[src/rtl/ps2_key_rx.sv]
// ps2_key_rx: PS/2 keyboard deframer (clk, reset, ps2_clk, ps2_data -> ps2_key[10:0] toggle-strobed event, frame_err pulse); optional PS2_WATCHDOG_EN adds a mid-frame timeout abort
module ps2_key_rx #(
  parameter int FILTER_LEN = 4,
  parameter int TIMEOUT = 1000
) (
  input  logic        clk,
  input  logic        reset,
  input  logic        ps2_clk,
  input  logic        ps2_data,
  output logic [10:0] ps2_key,
  output logic        frame_err
);
  typedef enum logic [1:0] {IDLE, DATA, PARITY, STOP} state_t;
  state_t state, state_nx;
  logic [1:0] clk_s, dat_s;
  logic [FILTER_LEN-1:0] flt;
  logic clk_f, fall, din, abort, stop_edge, frm_ok, bad, resp, pre;
  logic [7:0] sr;
  logic [2:0] cnt;
  logic par, ext, rel;
  assign din = dat_s[1];
  assign fall = clk_f & ~|flt;
  always_ff @(posedge clk) begin
    if (reset) begin
      clk_s <= '1;
      dat_s <= '1;
      flt <= '1;
      clk_f <= 1'b1;
    end else begin
      clk_s <= {clk_s[0], ps2_clk};
      dat_s <= {dat_s[0], ps2_data};
      flt <= {flt[FILTER_LEN-2:0], clk_s[1]};
      clk_f <= &flt ? 1'b1 : ~|flt ? 1'b0 : clk_f;
    end
  end
`ifdef PS2_WATCHDOG_EN
  logic [15:0] wd;
  always_ff @(posedge clk) begin
    if (reset || fall || state == IDLE) wd <= '0;
    else if (wd != 16'hFFFF) wd <= wd + 16'd1;
  end
  assign abort = (state != IDLE) & ~fall & (wd == 16'(TIMEOUT));
`else
  assign abort = 1'b0;
`endif
  always_ff @(posedge clk) begin
    if (reset) state <= IDLE;
    else state <= state_nx;
  end
  always_comb begin
    state_nx = state;
    if (abort) state_nx = IDLE;
    else if (fall)
      state_nx = state == IDLE ? (din ? IDLE : DATA) :
                 state == DATA ? (cnt == 3'd7 ? PARITY : DATA) :
                 state == PARITY ? STOP : IDLE;
  end
  always_ff @(posedge clk) begin
    if (reset) begin
      cnt <= '0;
      sr <= '0;
      par <= 1'b0;
    end else if (fall) begin
      cnt <= state == DATA ? cnt + 3'd1 : 3'd0;
      sr <= state == DATA ? {din, sr[7:1]} : sr;
      par <= state == PARITY ? din : par;
    end
  end
  assign stop_edge = fall & (state == STOP);
  assign frm_ok = din & ^{par, sr};
  assign bad = abort | (stop_edge & ~frm_ok);
  assign pre = (sr == 8'hE0) | (sr == 8'hF0);
  assign resp = (sr == 8'hAA) | (sr == 8'hFA) | (sr == 8'hFE) | (sr == 8'hEE) | (sr == 8'h00) | (sr == 8'hFF);
  always_ff @(posedge clk) begin
    if (reset) begin
      ps2_key <= '0;
      frame_err <= 1'b0;
      ext <= 1'b0;
      rel <= 1'b0;
    end else begin
      frame_err <= bad;
      ext <= bad ? 1'b0 : ~stop_edge ? ext : sr == 8'hE0 ? 1'b1 : (sr == 8'hF0 || resp) ? ext : 1'b0;
      rel <= bad ? 1'b0 : ~stop_edge ? rel : sr == 8'hF0 ? 1'b1 : (sr == 8'hE0 || resp) ? rel : 1'b0;
      ps2_key <= (stop_edge & frm_ok & ~pre & ~resp) ? {~ps2_key[10], ~rel, ext, sr} : ps2_key;
    end
  end
endmodule

[config.mk]
export PLATFORM = ihp-sg13g2
export DESIGN_NAME = ps2_key_rx
export DESIGN_NICKNAME = d
export VERILOG_FILES = /design/src/rtl/ps2_key_rx.sv
export SDC_FILE = /design/constraint.sdc
export NUM_CORES = 1
export LEC_CHECK = 0
export BUFFER_PORTS_ARGS = -buffer_cell sg13g2_buf_2
export CAP_MARGIN = 40
export CORE_UTILIZATION = 25
export CTS_CLUSTER_SIZE = 7
export DETAILED_ROUTE_END_ITERATION = 6
export GPL_TIMING_DRIVEN = 0
export SLEW_MARGIN = 10
export SYNTH_ARGS = -nofsm -noshare
export SYNTH_HDL_FRONTEND = slang
export SYNTH_SLANG_ARGS = --single-unit
[constraint.sdc]
create_clock -name clk -period 2.99 [get_ports clk]
set_clock_uncertainty 0.15 [all_clocks]
set_input_delay 0.598 -clock clk [delete_from_list [all_inputs] [get_ports clk]]
set_output_delay 0.598 -clock clk [all_outputs]
set_load 0.02 [all_outputs]
# After elaboration in Yosys (flattened, before gate mapping)
# Cells that the tools add are included.
# word_totals
out_inout_bits	12
reg_bits	37
# op_classes
n_eq_ne	13
bitwise_logic	18
reduce_logical	14
n_mux	10
add_sub_neg	1
# ops
operator	count
equality test 8 bit, second input constant	7
parity 9 bit	1
zero test 8 bit	1
two-way mux 2 bit	4
AND reduction 2 bit	4
AND 1 bit	7
bitwise OR 1 bit	6
two-way mux 1 bit	5
inverter 1 bit	5
equality test 2 bit, second input constant	2
inequality test 2 bit, second input constant	2
AND reduction 4 bit	1
OR reduction 2 bit	2
OR reduction 4 bit	1
adder 3 x 1 -> 3 bit, second input constant	1
equality test 3 bit, second input constant	1
two-way mux 3 bit	1
equality test 2 x 1 -> 1 bit, second input constant	1
zero test 2 bit	1
logical OR 1 bit	2
zero test 1 bit	1

# Logic depth before layout (Yosys ltp)
# Gate-level depths: netlist of the first run.
# logic_depth
ltp_word	9
ltp_mapped	8
mapped_depth_nobuf	6

# Worst setup path after synthesis of the first run
# No wires, ideal clock.
# synth_timing
kind	flip-flop to flip-flop
startpoint	reg flt[0]
endpoint	reg ps2_key[2]
path_stages_with_launch	9
path_buffers	2
setup_ps	126
arrival_ps	1045
path_slack_ps	1669
path_cell_list	dfrbpq_1 -> nor3_2 -> and3_1 -> buf_8 -> and3_1 -> and3_2 -> buf_8 -> nand3_1 -> a21oi_1
# synth_between
elab_chain_cells	7
# synth_rtl
item	line_no	text
start: declaration	16	logic [FILTER_LEN-1:0] flt;
start signal: assignment	32	flt <= {flt[FILTER_LEN-2:0], clk_s[1]};
OR reduction 4 bit	22	assign fall = clk_f & ~|flt;
zero test 1 bit	--	
AND 1 bit	22	
AND 1 bit	69	assign stop_edge = fall & (state == STOP);
AND 1 bit (3 in a row)	84	ps2_key <= (stop_edge & frm_ok & ~pre & ~resp) ? {~ps2_key[10], ~rel, ext, sr} : ps2_key;
end signal: assignment	84	
end: declaration	10	output logic [10:0] ps2_key,
# Every way passes these cells.
# A chain may end at the register's enable or synchronous reset.

# Worst setup path after layout of the first run
# layout_timing
startpoint	reg sr[4]
endpoint	reg ps2_key[3]
# layout_between
elab_chain_cells	8
# layout_rtl
item	line_no	text
start: declaration	18	logic [7:0] sr;
start signal: assignment	65	sr <= state == DATA ? {din, sr[7:1]} : sr;
equality test 8 bit	73	assign resp = (sr == 8'hAA) | (sr == 8'hFA) | (sr == 8'hFE) | (sr == 8'hEE) | (sr == 8'h00) | (sr == 8'hFF);
bitwise OR 1 bit (5 in a row)	73	
inverter 1 bit	84	
AND 1 bit *	84	
# Every way passes the cells marked *; elsewhere a longest branch is shown, timed or not.

==> qor.txt, run 1 <==
YOSYS
---------------------------------------------------------------------------------
Most used standard cell by instance count after synthesis ..........     dfrbpq_1
Count of unique library cells instantiated by Yosys ................           29
Most common library cells after synthesis .......................... 37 x dfrbpq_1, 25 x a21oi_1, 21 x nand2_1, 15 x nand3_1, 15 x o21ai_1
Leading register cell type out of synthesis ........................     dfrbpq_1
Number of instances in the synthesized netlist .....................          191
Synthesized area divided by synthesized cell count .................     17.7 um2
Yosys reg bits .....................................................           37
Dominant cell type by area after synthesis .........................     dfrbpq_1
Area of the mapped netlist .........................................     3380 um2
Portion of synthesized cell area occupied by the leading cell type .        53.6%
Main area contributors after synthesis ............................. dfrbpq_1 54%, a21oi_1 6.7%, nand2_1 4.5%
Sequential area share after synthesis ..............................        53.6%
Yosys warning count ................................................            1

POWER AND IR DROP
---------------------------------------------------------------------------------
Peak supply drop ...................................................      2190 uV
Cell Pwr Density ...................................................   226 nW/um2
P_leak .............................................................       583 nW

ROUTING
---------------------------------------------------------------------------------
Vias/cell ..........................................................         5.56
Metal2 wire length .................................................      2.95 mm
Wirelength per Cell ................................................      21.0 um
Routed WL ..........................................................      5.58 mm
Via total after detailed routing ...................................         1480
Metal4 WL post-DR ..................................................       119 um
Detailed-router iteration count before antenna repair ..............            4
Number of antenna-violating nets in the routed design ..............            0
Routed length on Metal3 ............................................      2.51 mm
Remaining DRCs .....................................................            0
Drt first-iter violations ..........................................           56

CTS
---------------------------------------------------------------------------------
Number of levels the H-tree was split into .........................            3
Latest clock arrival within the worst-skew pair ....................      0.23 ns
Clock tree from TritonCTS ..........................................         done
Number of buffers added for setup after CTS ........................            0
Worst-path clk slew ................................................      0.04 ns
Clock Sink Count ...................................................           37
Number of buffers on the longest clock path ........................            2
Root cell of the clock tree ........................................        buf_4
Cts bufs inserted ..................................................            9
Hold buffer count at CTS ...........................................            0
Post-cts resize count ..............................................            0

DIE
---------------------------------------------------------------------------------
Die Area ...........................................................    22900 um2
Die span in x ......................................................       151 um
Number of well taps ................................................            0
Core box area ......................................................    13100 um2
Y dimension of the die .............................................       151 um
IO Count ...........................................................           16
Effective utilization at floorplan .................................        25.8%
Number of placement rows ...........................................           30

TIMING
---------------------------------------------------------------------------------
Setup-failing EPs final ............................................            0
FMAX ...............................................................    0.563 GHz
Actual slew at the worst max-slew pin ..............................     0.228 ns
Final critical path time including I/O delays and setup ............      1.78 ns
Final critical-path share of the clock period ......................        59.4%
Number of hold violations in the final report ......................            0
Count of final max-slew check failures .............................            0
Worst-case headroom to the max-slew limit ..........................        90.9%
Max-fanout violation count .........................................            0
Setup tns final ....................................................         0 ns
RSZ-0062 raised after global routing ...............................           no

PLACED DESIGN
---------------------------------------------------------------------------------
Final weighted congestion of routability-driven global placement ...        0.460
Placed Cells .......................................................          254
Number of I/O port buffers .........................................           14
Post-detailed-placement half-perimeter wirelength ..................      4.17 mm

GLOBAL ROUTING
---------------------------------------------------------------------------------
Global-route wire length before repair .............................      8.91 mm
Aggregate global routing overflow ..................................            0
GR Util All Layers .................................................        3.47%
Antenna violations before repair ...................................            0
Vias in the first global route .....................................         1488
Pin count of the biggest net entering global routing ...............            9

MIN PATH
---------------------------------------------------------------------------------
Worst min-delay path category ......................................      reg2reg

JOB
---------------------------------------------------------------------------------
Reported max-cap violation count ...................................            0

SETUP PATH
---------------------------------------------------------------------------------
Worst Path Required ................................................      2.95 ns
Arrival time worst endpoint ........................................      1.74 ns
Start of the worst register-to-register path ....................... sr[4]$_SDFFE_PP0P_
Source of the critical timing path ................................. sr[4]$_SDFFE_PP0P_
Depth of the worst register-to-register path .......................           10
Endpoint of the lowest-slack register-to-register path ............. ps2_key[3]$_SDFFE_PP0P_
Largest fanout on the critical path ................................            8
Worst setup slack for register-to-register paths ...................      1.21 ns
Endpoint type of the worst setup path ..............................     register
Critical path capture point ........................................ ps2_key[3]$_SDFFE_PP0P_
Kind of critical path ..............................................      reg2reg
Worst Setup Start Kind .............................................     register

OUTCOME
---------------------------------------------------------------------------------
Outcome ............................................................    completed

LAYOUT
---------------------------------------------------------------------------------
Antenna Diode Count ................................................            0
Final std cells w/o fill ...........................................          266
Area growth from synthesis to layout ...............................        18.6%
Nets ...............................................................          269
Fraction of layout instances using a drive strength above 1 ........        13.5%

## how the worst min path moves through the flow
stage                           to  depth (start not counted)                start
2_1_floorplan     rel$_SDFFE_PP0P_                          2     rel$_SDFFE_PP0P_
3_3_place_gp     flt[0]$_SDFF_PP1_                          1  clk_s[1]$_SDFF_PP1_
3_5_place_dp   dat_s[1]$_SDFF_PP1_                          1  dat_s[0]$_SDFF_PP1_
4_1_cts        dat_s[1]$_SDFF_PP1_                          1  dat_s[0]$_SDFF_PP1_
5_1_grt          flt[0]$_SDFF_PP1_                          1  clk_s[1]$_SDFF_PP1_
6_report       dat_s[1]$_SDFF_PP1_                          1  dat_s[0]$_SDFF_PP1_
## logic make-up after synthesis
logic type	count (synthesis)	synth area share, %
and+or+nand+nor	85	23.1
AOI/OAI and AO/OA	43	11.8
DFF	37	53.6
buffers and inverters	15	6.60
xor gates and xnor gates	7	3.00
muxes	3	1.66
other	1	0.215
## registers in the layout, summed over array words and instances (netlist names)
register,cells
sr,8
dat_s,2
ps2_key,11
cnt,3
flt,4
clk_f,1
ext,1
state,2
clk_s,2
frame_err,1
rel,1
par,1
## power by group
part / total [W] / switching (W) / internal (W)
Sequential: 0.000658 / 0.00000108 / 0.000657
Clock: 0.000232 / 0.000118 / 0.000113
Combinational: 0.0000155 / 0.0000111 / 0.00000434
Total: 0.000906 / 0.000130 / 0.000775
## placed cells by master (no fill, tap or decap), types with 2 or more instances in the layout
master    netlist  layout
nor4_1          6       6
buf_2           0      14
or2_1          10      10
nor3_1          3       3
nand2b_1        3       3
nand2_1        21      21
buf_8           5       5
nor2_1          7       7
buf_4           4      13
nand3b_1        6       6
o21ai_1        15      15
a21o_1          2       2
a21oi_1        25      25
buf_1           3      16
mux2_1          2       2
inv_1           2       5
dfrbpq_1       37      37
tiehi           1      37
nand3_1        15      15
and3_1          4       4
xnor2_1         7       7
nor2b_1         4       4
and2_1          2       2
## metrics by stage
step | hold WS (ns) | area, um2 | worst slack [ns] | util [%] | power (W)
after floorplan | 0.114 | 3640 | 1.67 | - | 0.000676
after global placement | 0.120 | 3770 | 1.57 | 28.7 | 0.000680
after detailed placement | 0.122 | 3860 | 1.23 | 29.5 | 0.000681
after CTS | 0.138 | 4010 | 1.21 | 30.6 | 0.000915
after global routing | 0.147 | 4010 | 1.09 | 30.6 | 0.000937
final | 0.137 | 4010 | 1.21 | 30.6 | 0.000906
## critical path: stages (launching register included)
cell	delay (ns)
dfrbpq_1	0.19
buf_8	0.08
buf_1	0.16
xnor2_1	0.14
xnor2_1	0.12
xnor2_1	0.14
mux2_1	0.20
buf_4	0.09
buf_1	0.16
o21ai_1	0.13
a21oi_1	0.08
## routing by layer
layer | vias to the layer above | part of all wire [%] | global-route usage (%)
Metal5 | - | 0 | 0
Metal4 | 0 | 2.1 | 0.0986
Metal3 | 20 | 45 | 5.83
Metal2 | 658 | 53 | 8.24
Metal1 | 802 | - | -
## layout make-up
type | count | area (um2)
plain buffers | 13 | 212
clock buffers | 9 | 131
clock inverters | 3 | 16.3
fillers | 879 | 9110
inverters | 2 | 10.9
multi-input cells | 138 | 1340
flip-flops and latches | 37 | 1810
tie cells | 37 | 269
repair buffers | 27 | 221
Power figures use the tool's default switching activity.
==> inputs of run 2 (changes only) <==
- clock period: 2.99 -> 1.6 ns (I/O delays scaled with it)
==> run 2 against run 1 <==
Effect of this change: first-iteration DRC count up 11%; via count up 3.0%; final area is 2.8% higher; final cell count rose by 2.6%; clock power increased by 87%; routed wire length is 1.9% higher; worst hold slack got worse by 0.047 ns; utilization rose by 0.84 points; die area unchanged; sequential power up 87%; critical endpoint unchanged; largest cell class unchanged.
==> qor.txt, run 2 (same netlist as run 1, synthesis figures left out) <==
OUTCOME
----------------------------------------------------------------------------------
Outcome .............................................................    completed

LAYOUT
----------------------------------------------------------------------------------
Flip-flop count of the largest register, all copies and words added .           11   unchanged
Fill cells ..........................................................          877   -0.23%
Leading cell type in the layout, fill and taps excluded .............        tiehi
Fraction of layout instances using a drive strength above 1 .........        16.5%   +2.9 points
Most frequent cells in the layout ................................... 37 x tiehi, 33 x dfrbpq_1, 25 x a21oi_1
Nets ................................................................          276   +2.6%
Top Registers ....................................................... ps2_key: 11 flops, sr: 8 flops, flt: 4 flops
Area growth from synthesis to layout ................................        21.9%
Antenna Diode Count .................................................            0   unchanged
Largest Register ....................................................      ps2_key
Final non-filler cell area ..........................................     4120 um2   +2.8%

SETUP PATH
----------------------------------------------------------------------------------
Worst Path Required .................................................      1.56 ns   -1.39 ns
Kind of critical path ...............................................      reg2reg
Largest fanout on the critical path .................................            8   unchanged
Bufs and invs on worst path .........................................            2   -2
CP cell instances ................................................... xnor2_1 > xnor2_1 > xnor2_1 > mux2_1 > buf_8 > buf_8 > o21ai_1 > a21oi_1
Critical-path cell with the highest stage delay .....................     dfrbpq_1
Cell family contributing the most delay on the critical path ........ XOR/XNOR gates
Worst setup slack for register-to-register paths ....................      0.09 ns   -1.12 ns
Arrival time worst endpoint .........................................      1.47 ns   -0.27 ns
Worst Setup Start Kind ..............................................     register
Cell repeated most along the worst path .............................      xnor2_1
Endpoint type of the worst setup path ...............................     register
Slowest stage delay, CP .............................................      0.28 ns   +0.08 ns

MIN PATH
----------------------------------------------------------------------------------
Worst min-delay path category .......................................       in2reg

PLACED DESIGN
----------------------------------------------------------------------------------
Post-detailed-placement half-perimeter wirelength ...................      4.17 mm   unchanged
Placed Instance Area ................................................     3860 um2   unchanged
Number of I/O port buffers ..........................................           14   unchanged
Final weighted congestion of routability-driven global placement ....        0.460   unchanged

ROUTING
----------------------------------------------------------------------------------
Detailed-router iteration count before antenna repair ...............            4   unchanged
Remaining DRCs ......................................................            0   unchanged
Routed WL ...........................................................      5.68 mm   +1.9%
Drt first-iter violations ...........................................           62   +11%
Wirelength per Cell .................................................      20.8 um   -0.73%
Via total after detailed routing ....................................         1525   +3.0%
Number of antenna-violating nets in the routed design ...............            0   unchanged
Vias/cell ...........................................................         5.59   +0.40%

GLOBAL ROUTING
----------------------------------------------------------------------------------
GR Util All Layers ..................................................        3.48%   +0.013 points
Vias in the first global route ......................................         1496   +0.54%
Aggregate global routing overflow ...................................            0   unchanged
Global-route wire length before repair ..............................      8.96 mm   +0.48%
Pin count of the biggest net entering global routing ................            9   unchanged
Antenna violations before repair ....................................            0   unchanged

CTS
----------------------------------------------------------------------------------
Cts bufs inserted ...................................................            9   unchanged
Root cell of the clock tree .........................................        buf_4
Clock Sink Count ....................................................           37   unchanged
Clock tree from TritonCTS ...........................................         done
Hold buffer count at CTS ............................................            0   unchanged
Number of buffers on the longest clock path .........................            2   unchanged
Latest clock arrival within the worst-skew pair .....................      0.23 ns   about the same
Number of levels the H-tree was split into ..........................            3   unchanged
Worst-path clk slew .................................................      0.05 ns   about the same

POWER AND IR DROP
----------------------------------------------------------------------------------
Cell Pwr Density ....................................................   411 nW/um2   +82%
Peak supply drop ....................................................      4080 uV   +86%
P_leak ..............................................................       578 nW   -0.92%
Total design power ..................................................    0.00169 W   +87%

DIE
----------------------------------------------------------------------------------
Number of well taps .................................................            0   unchanged
Die Area ............................................................    22900 um2   unchanged
Y dimension of the die ..............................................       151 um   unchanged
Core box area .......................................................    13100 um2   unchanged
IO Count ............................................................           16   unchanged
Die span in x .......................................................       151 um   unchanged
Number of placement rows ............................................           30   unchanged
Effective utilization at floorplan ..................................        25.8%   unchanged

TIMING
----------------------------------------------------------------------------------
Worst-case headroom to the max-slew limit ...........................        91.5%   +0.54 points
FMAX ................................................................    0.663 GHz   +18%
Final critical-path share of the clock period .......................        94.2%   +35 points
Max-fanout violation count ..........................................            0   unchanged
Setup-failing EPs final .............................................            0   unchanged
Number of hold violations in the final report .......................            0   unchanged
Final critical path time including I/O delays and setup .............      1.51 ns   -0.269 ns
Actual slew at the worst max-slew pin ...............................     0.214 ns   -0.0136 ns
Count of final max-slew check failures ..............................            0   unchanged

JOB
----------------------------------------------------------------------------------
Reported max-cap violation count ....................................            0   unchanged

run 2: cell type report:
| type | count | area (um2) | area share, % |
|---|---|---|---|
| Sequential cell | 37 | 1820 | 44.1 |
| Multi-Input combinational cell | 138 | 1340 | 32.5 |
| Timing Repair Buffer | 35 | 339 | 8.23 |
| Tie cell | 37 | 269 | 6.51 |
| Buffer | 12 | 198 | 4.80 |
| Clock buffer | 9 | 131 | 3.17 |
| Clock inverter | 3 | 16.3 | 0.396 |
| Inverter | 2 | 10.9 | 0.264 |
run 2: worst reg2reg max path, delay by kind of cell (launching register included):
kind	cells	stage delay, ns
XOR/XNOR	3	0.39
flip-flops	1	0.28
multiplexers	1	0.21
AO/OA/AOI/OAI	2	0.18
buffers and inverters	2	0.17
run 2: routing by layer:
layer / track usage [%] / wire length, um / vias to the layer above
Metal1: - / - / 815
Metal2: 8.34 / 2990 / 679
Metal3: 5.85 / 2540 / 31
Metal4: 0.0394 / 155 / 0
Metal5: 0 / 0 / -
run 2: worst paths after layout:
kind | from | endpoint | depth (start not counted)
worst max register to register | sr[2]$_SDFFE_PP0P_ | ps2_key[3]$_SDFFE_PP0P_ | 8
worst min-delay path | reset | ext$_SDFFE_PP0P_ | 2
worst max-delay path | sr[2]$_SDFFE_PP0P_ | ps2_key[3]$_SDFFE_PP0P_ | 8
worst min register to register | dat_s[0]$_SDFF_PP1_ | dat_s[1]$_SDFF_PP1_ | 1
run 2: what timing repair did:
action | in CTS | in global routing
setup buffers | 2 | 6
gates cloned | 0 | 0
hold endpoints to repair | 0 | 0
resized for setup | 7 | 11
pin swaps | 2 | 16
endpoints found under the setup margin | 11 | 13
run 2: report_power, final:
group          internal (W)  switching, W
clock              0.000212      0.000221
combinational    0.00000811     0.0000209
sequential          0.00123    0.00000203
run 2: stage by stage:
stage          cells  TNS (ns)  setup WS (ns)  hold WS, ns  utilization [%]
6_report         273         0         0.0922       0.0896             31.4
4_1_cts          268         0       0.000356       0.0869             30.8
3_3_place_gp     241         0          0.176        0.120             28.7
2_1_floorplan    227         0          0.279        0.114                -
3_5_place_dp     254     -1.50         -0.165        0.122             29.5
5_1_grt          273  -0.00551       -0.00307       0.0724             31.4
==> inputs of run 3 (changes only) <==
- RECOVER_POWER: unset -> 50
==> run 3 against run 2 <==
Effect of this change: setup slack barely moved; utilization decreased by 0.22 points; total power about the same; worst hold slack gained 0.015 ns; via count grew 0.20%; final area shrank 0.70%; largest cell class unchanged; largest power group unchanged.
==> qor.txt, run 3 (same netlist as run 1, synthesis figures left out) <==
ROUTING
----------------------------------------------------------------------------------
Via total after detailed routing ....................................         1528   +0.20%
Wirelength per Cell .................................................      20.8 um   -0.19%
Number of antenna-violating nets in the routed design ...............            0   unchanged
Drt first-iter violations ...........................................           52   -16%
Remaining DRCs ......................................................            0   unchanged
Routed WL ...........................................................      5.67 mm   -0.19%
Detailed-router iteration count before antenna repair ...............            4   unchanged
Vias/cell ...........................................................         5.60   +0.20%

DIE
----------------------------------------------------------------------------------
Die Area ............................................................    22900 um2   unchanged
Effective utilization at floorplan ..................................        25.8%   unchanged
Die span in x .......................................................       151 um   unchanged
Number of placement rows ............................................           30   unchanged
IO Count ............................................................           16   unchanged
Core box area .......................................................    13100 um2   unchanged
Number of well taps .................................................            0   unchanged
Y dimension of the die ..............................................       151 um   unchanged

TIMING
----------------------------------------------------------------------------------
FMAX ................................................................    0.663 GHz   about the same
Number of hold violations in the final report .......................            0   unchanged
Final critical-path share of the clock period .......................        94.2%   about the same
Worst-case hold slack ...............................................     0.104 ns   +0.0148 ns
Worst-case headroom to the max-slew limit ...........................        91.4%   about the same
Final critical path time including I/O delays and setup .............      1.51 ns   -0.000299 ns
Min setup slack post-route ..........................................    0.0925 ns   +0.000299 ns
Actual slew at the worst max-slew pin ...............................     0.215 ns   +0.000235 ns
Count of final max-slew check failures ..............................            0   unchanged
Setup tns final .....................................................         0 ns   unchanged
Setup-failing EPs final .............................................            0   unchanged
Max-fanout violation count ..........................................            0   unchanged

GLOBAL ROUTING
----------------------------------------------------------------------------------
Global-route wire length before repair ..............................      8.96 mm   unchanged
GR Util All Layers ..................................................        3.48%   unchanged
Antenna violations before repair ....................................            0   unchanged
Aggregate global routing overflow ...................................            0   unchanged
Pin count of the biggest net entering global routing ................            9   unchanged
Vias in the first global route ......................................         1496   unchanged

SETUP PATH
----------------------------------------------------------------------------------
Largest fanout on the critical path .................................            8   unchanged
Endpoint type of the worst setup path ...............................     register
Arrival time worst endpoint .........................................      1.46 ns   about the same
Worst Setup Start Kind ..............................................     register
Kind of critical path ...............................................      reg2reg
Worst Path Required .................................................      1.56 ns   about the same

CTS
----------------------------------------------------------------------------------
Root cell of the clock tree .........................................        buf_4
Number of buffers on the longest clock path .........................            2   unchanged
Number of levels the H-tree was split into ..........................            3   unchanged
Cts bufs inserted ...................................................            9   unchanged
Clock tree from TritonCTS ...........................................         done
Latest clock arrival within the worst-skew pair .....................      0.23 ns   about the same
Clock Sink Count ....................................................           37   unchanged
Worst-path clk slew .................................................      0.04 ns   about the same
Hold buffer count at CTS ............................................            0   unchanged

PLACED DESIGN
----------------------------------------------------------------------------------
Number of I/O port buffers ..........................................           14   unchanged
Post-detailed-placement half-perimeter wirelength ...................      4.17 mm   unchanged
Final weighted congestion of routability-driven global placement ....        0.460   unchanged
Post-Place Worst Slack ..............................................    -0.165 ns   unchanged

MIN PATH
----------------------------------------------------------------------------------
Worst min-delay path category .......................................       in2reg

POWER AND IR DROP
----------------------------------------------------------------------------------
P_leak ..............................................................       578 nW   about the same
Cell Pwr Density ....................................................   413 nW/um2   +0.62%
Peak supply drop ....................................................      4100 uV   +0.34%

LAYOUT
----------------------------------------------------------------------------------
Nets ................................................................          276   unchanged
Area growth from synthesis to layout ................................        21.0%
Top Registers ....................................................... ps2_key: 11 flops, sr: 8 flops, flt: 4 flops
Util after Layout ...................................................        31.2%   -0.22 points
Largest Register ....................................................      ps2_key
Antenna Diode Count .................................................            0   unchanged
Most frequent cells in the layout ................................... 37 x tiehi, 33 x dfrbpq_1, 31 x buf_1
Flip-flop count of the largest register, all copies and words added .           11   unchanged
Fraction of layout instances using a drive strength above 1 .........        11.7%   -4.8 points
Leading cell type in the layout, fill and taps excluded .............        tiehi

JOB
----------------------------------------------------------------------------------
Reported max-cap violation count ....................................            0   unchanged

OUTCOME
----------------------------------------------------------------------------------
Outcome .............................................................    completed

run 3: where the power goes:
| part | switching, W | total, W | internal [W] |
|---|---|---|---|
| Sequential | 0.00000202 | 0.00123 | 0.00123 |
| Combinational | 0.0000209 | 0.0000283 | 0.00000733 |
| Clock | 0.000220 | 0.000432 | 0.000212 |
| Total | 0.000243 | 0.00169 | 0.00145 |
run 3: layout make-up:
class / instances / area, um2
clock buffer: 9 / 131
inverter: 2 / 10.9
sequential: 37 / 1820
clock inverter: 3 / 16.3
timing repair buffer: 35 / 318
buffer: 12 / 191
tie: 37 / 269
multi-input combinational: 138 / 1340
fill: 884 / 9020
run 3: critical path, stage by stage, from the launching register on:
cell      delay, ns
dfrbpq_1       0.28
xnor2_1        0.14
xnor2_1        0.11
xnor2_1        0.14
mux2_1         0.21
buf_8          0.09
buf_8          0.08
o21ai_1        0.09
a21oi_1        0.08
run 3: timing repair:
item | in CTS | in global routing
setup endpoints to repair | 11 | 13
setup buffers | 2 | 6
gates resized for setup | 7 | 11
pin swaps | 2 | 16
run 3: path summary, 6_finish.rpt:
kind                                           from                 endpoint  slack, ns  cells after the start
worst min-delay path                       ps2_data      dat_s[0]$_SDFF_PP1_       0.10                      2
worst max register to register   sr[2]$_SDFFE_PP0P_  ps2_key[3]$_SDFFE_PP0P_       0.09                      8
worst min register to register  dat_s[0]$_SDFF_PP1_      dat_s[1]$_SDFF_PP1_       0.14                      1
worst max-delay path             sr[2]$_SDFFE_PP0P_  ps2_key[3]$_SDFFE_PP0P_       0.09                      8
run 3: metal layers:
layer	routed length, um	track usage, %
Metal2	3080	8.34
Metal3	2490	5.85
Metal4	99	0.0394
Metal5	0	0
run 3: through the flow:
stage / instance area (um2) / power (W) / std cells
after floorplan: 3640 / 0.00126 / 227
final: 4090 / 0.00169 / 273
after global placement: 3770 / 0.00127 / 241
after CTS: 4050 / 0.00171 / 268
after detailed placement: 3860 / 0.00127 / 254
after global routing: 4090 / 0.00175 / 273
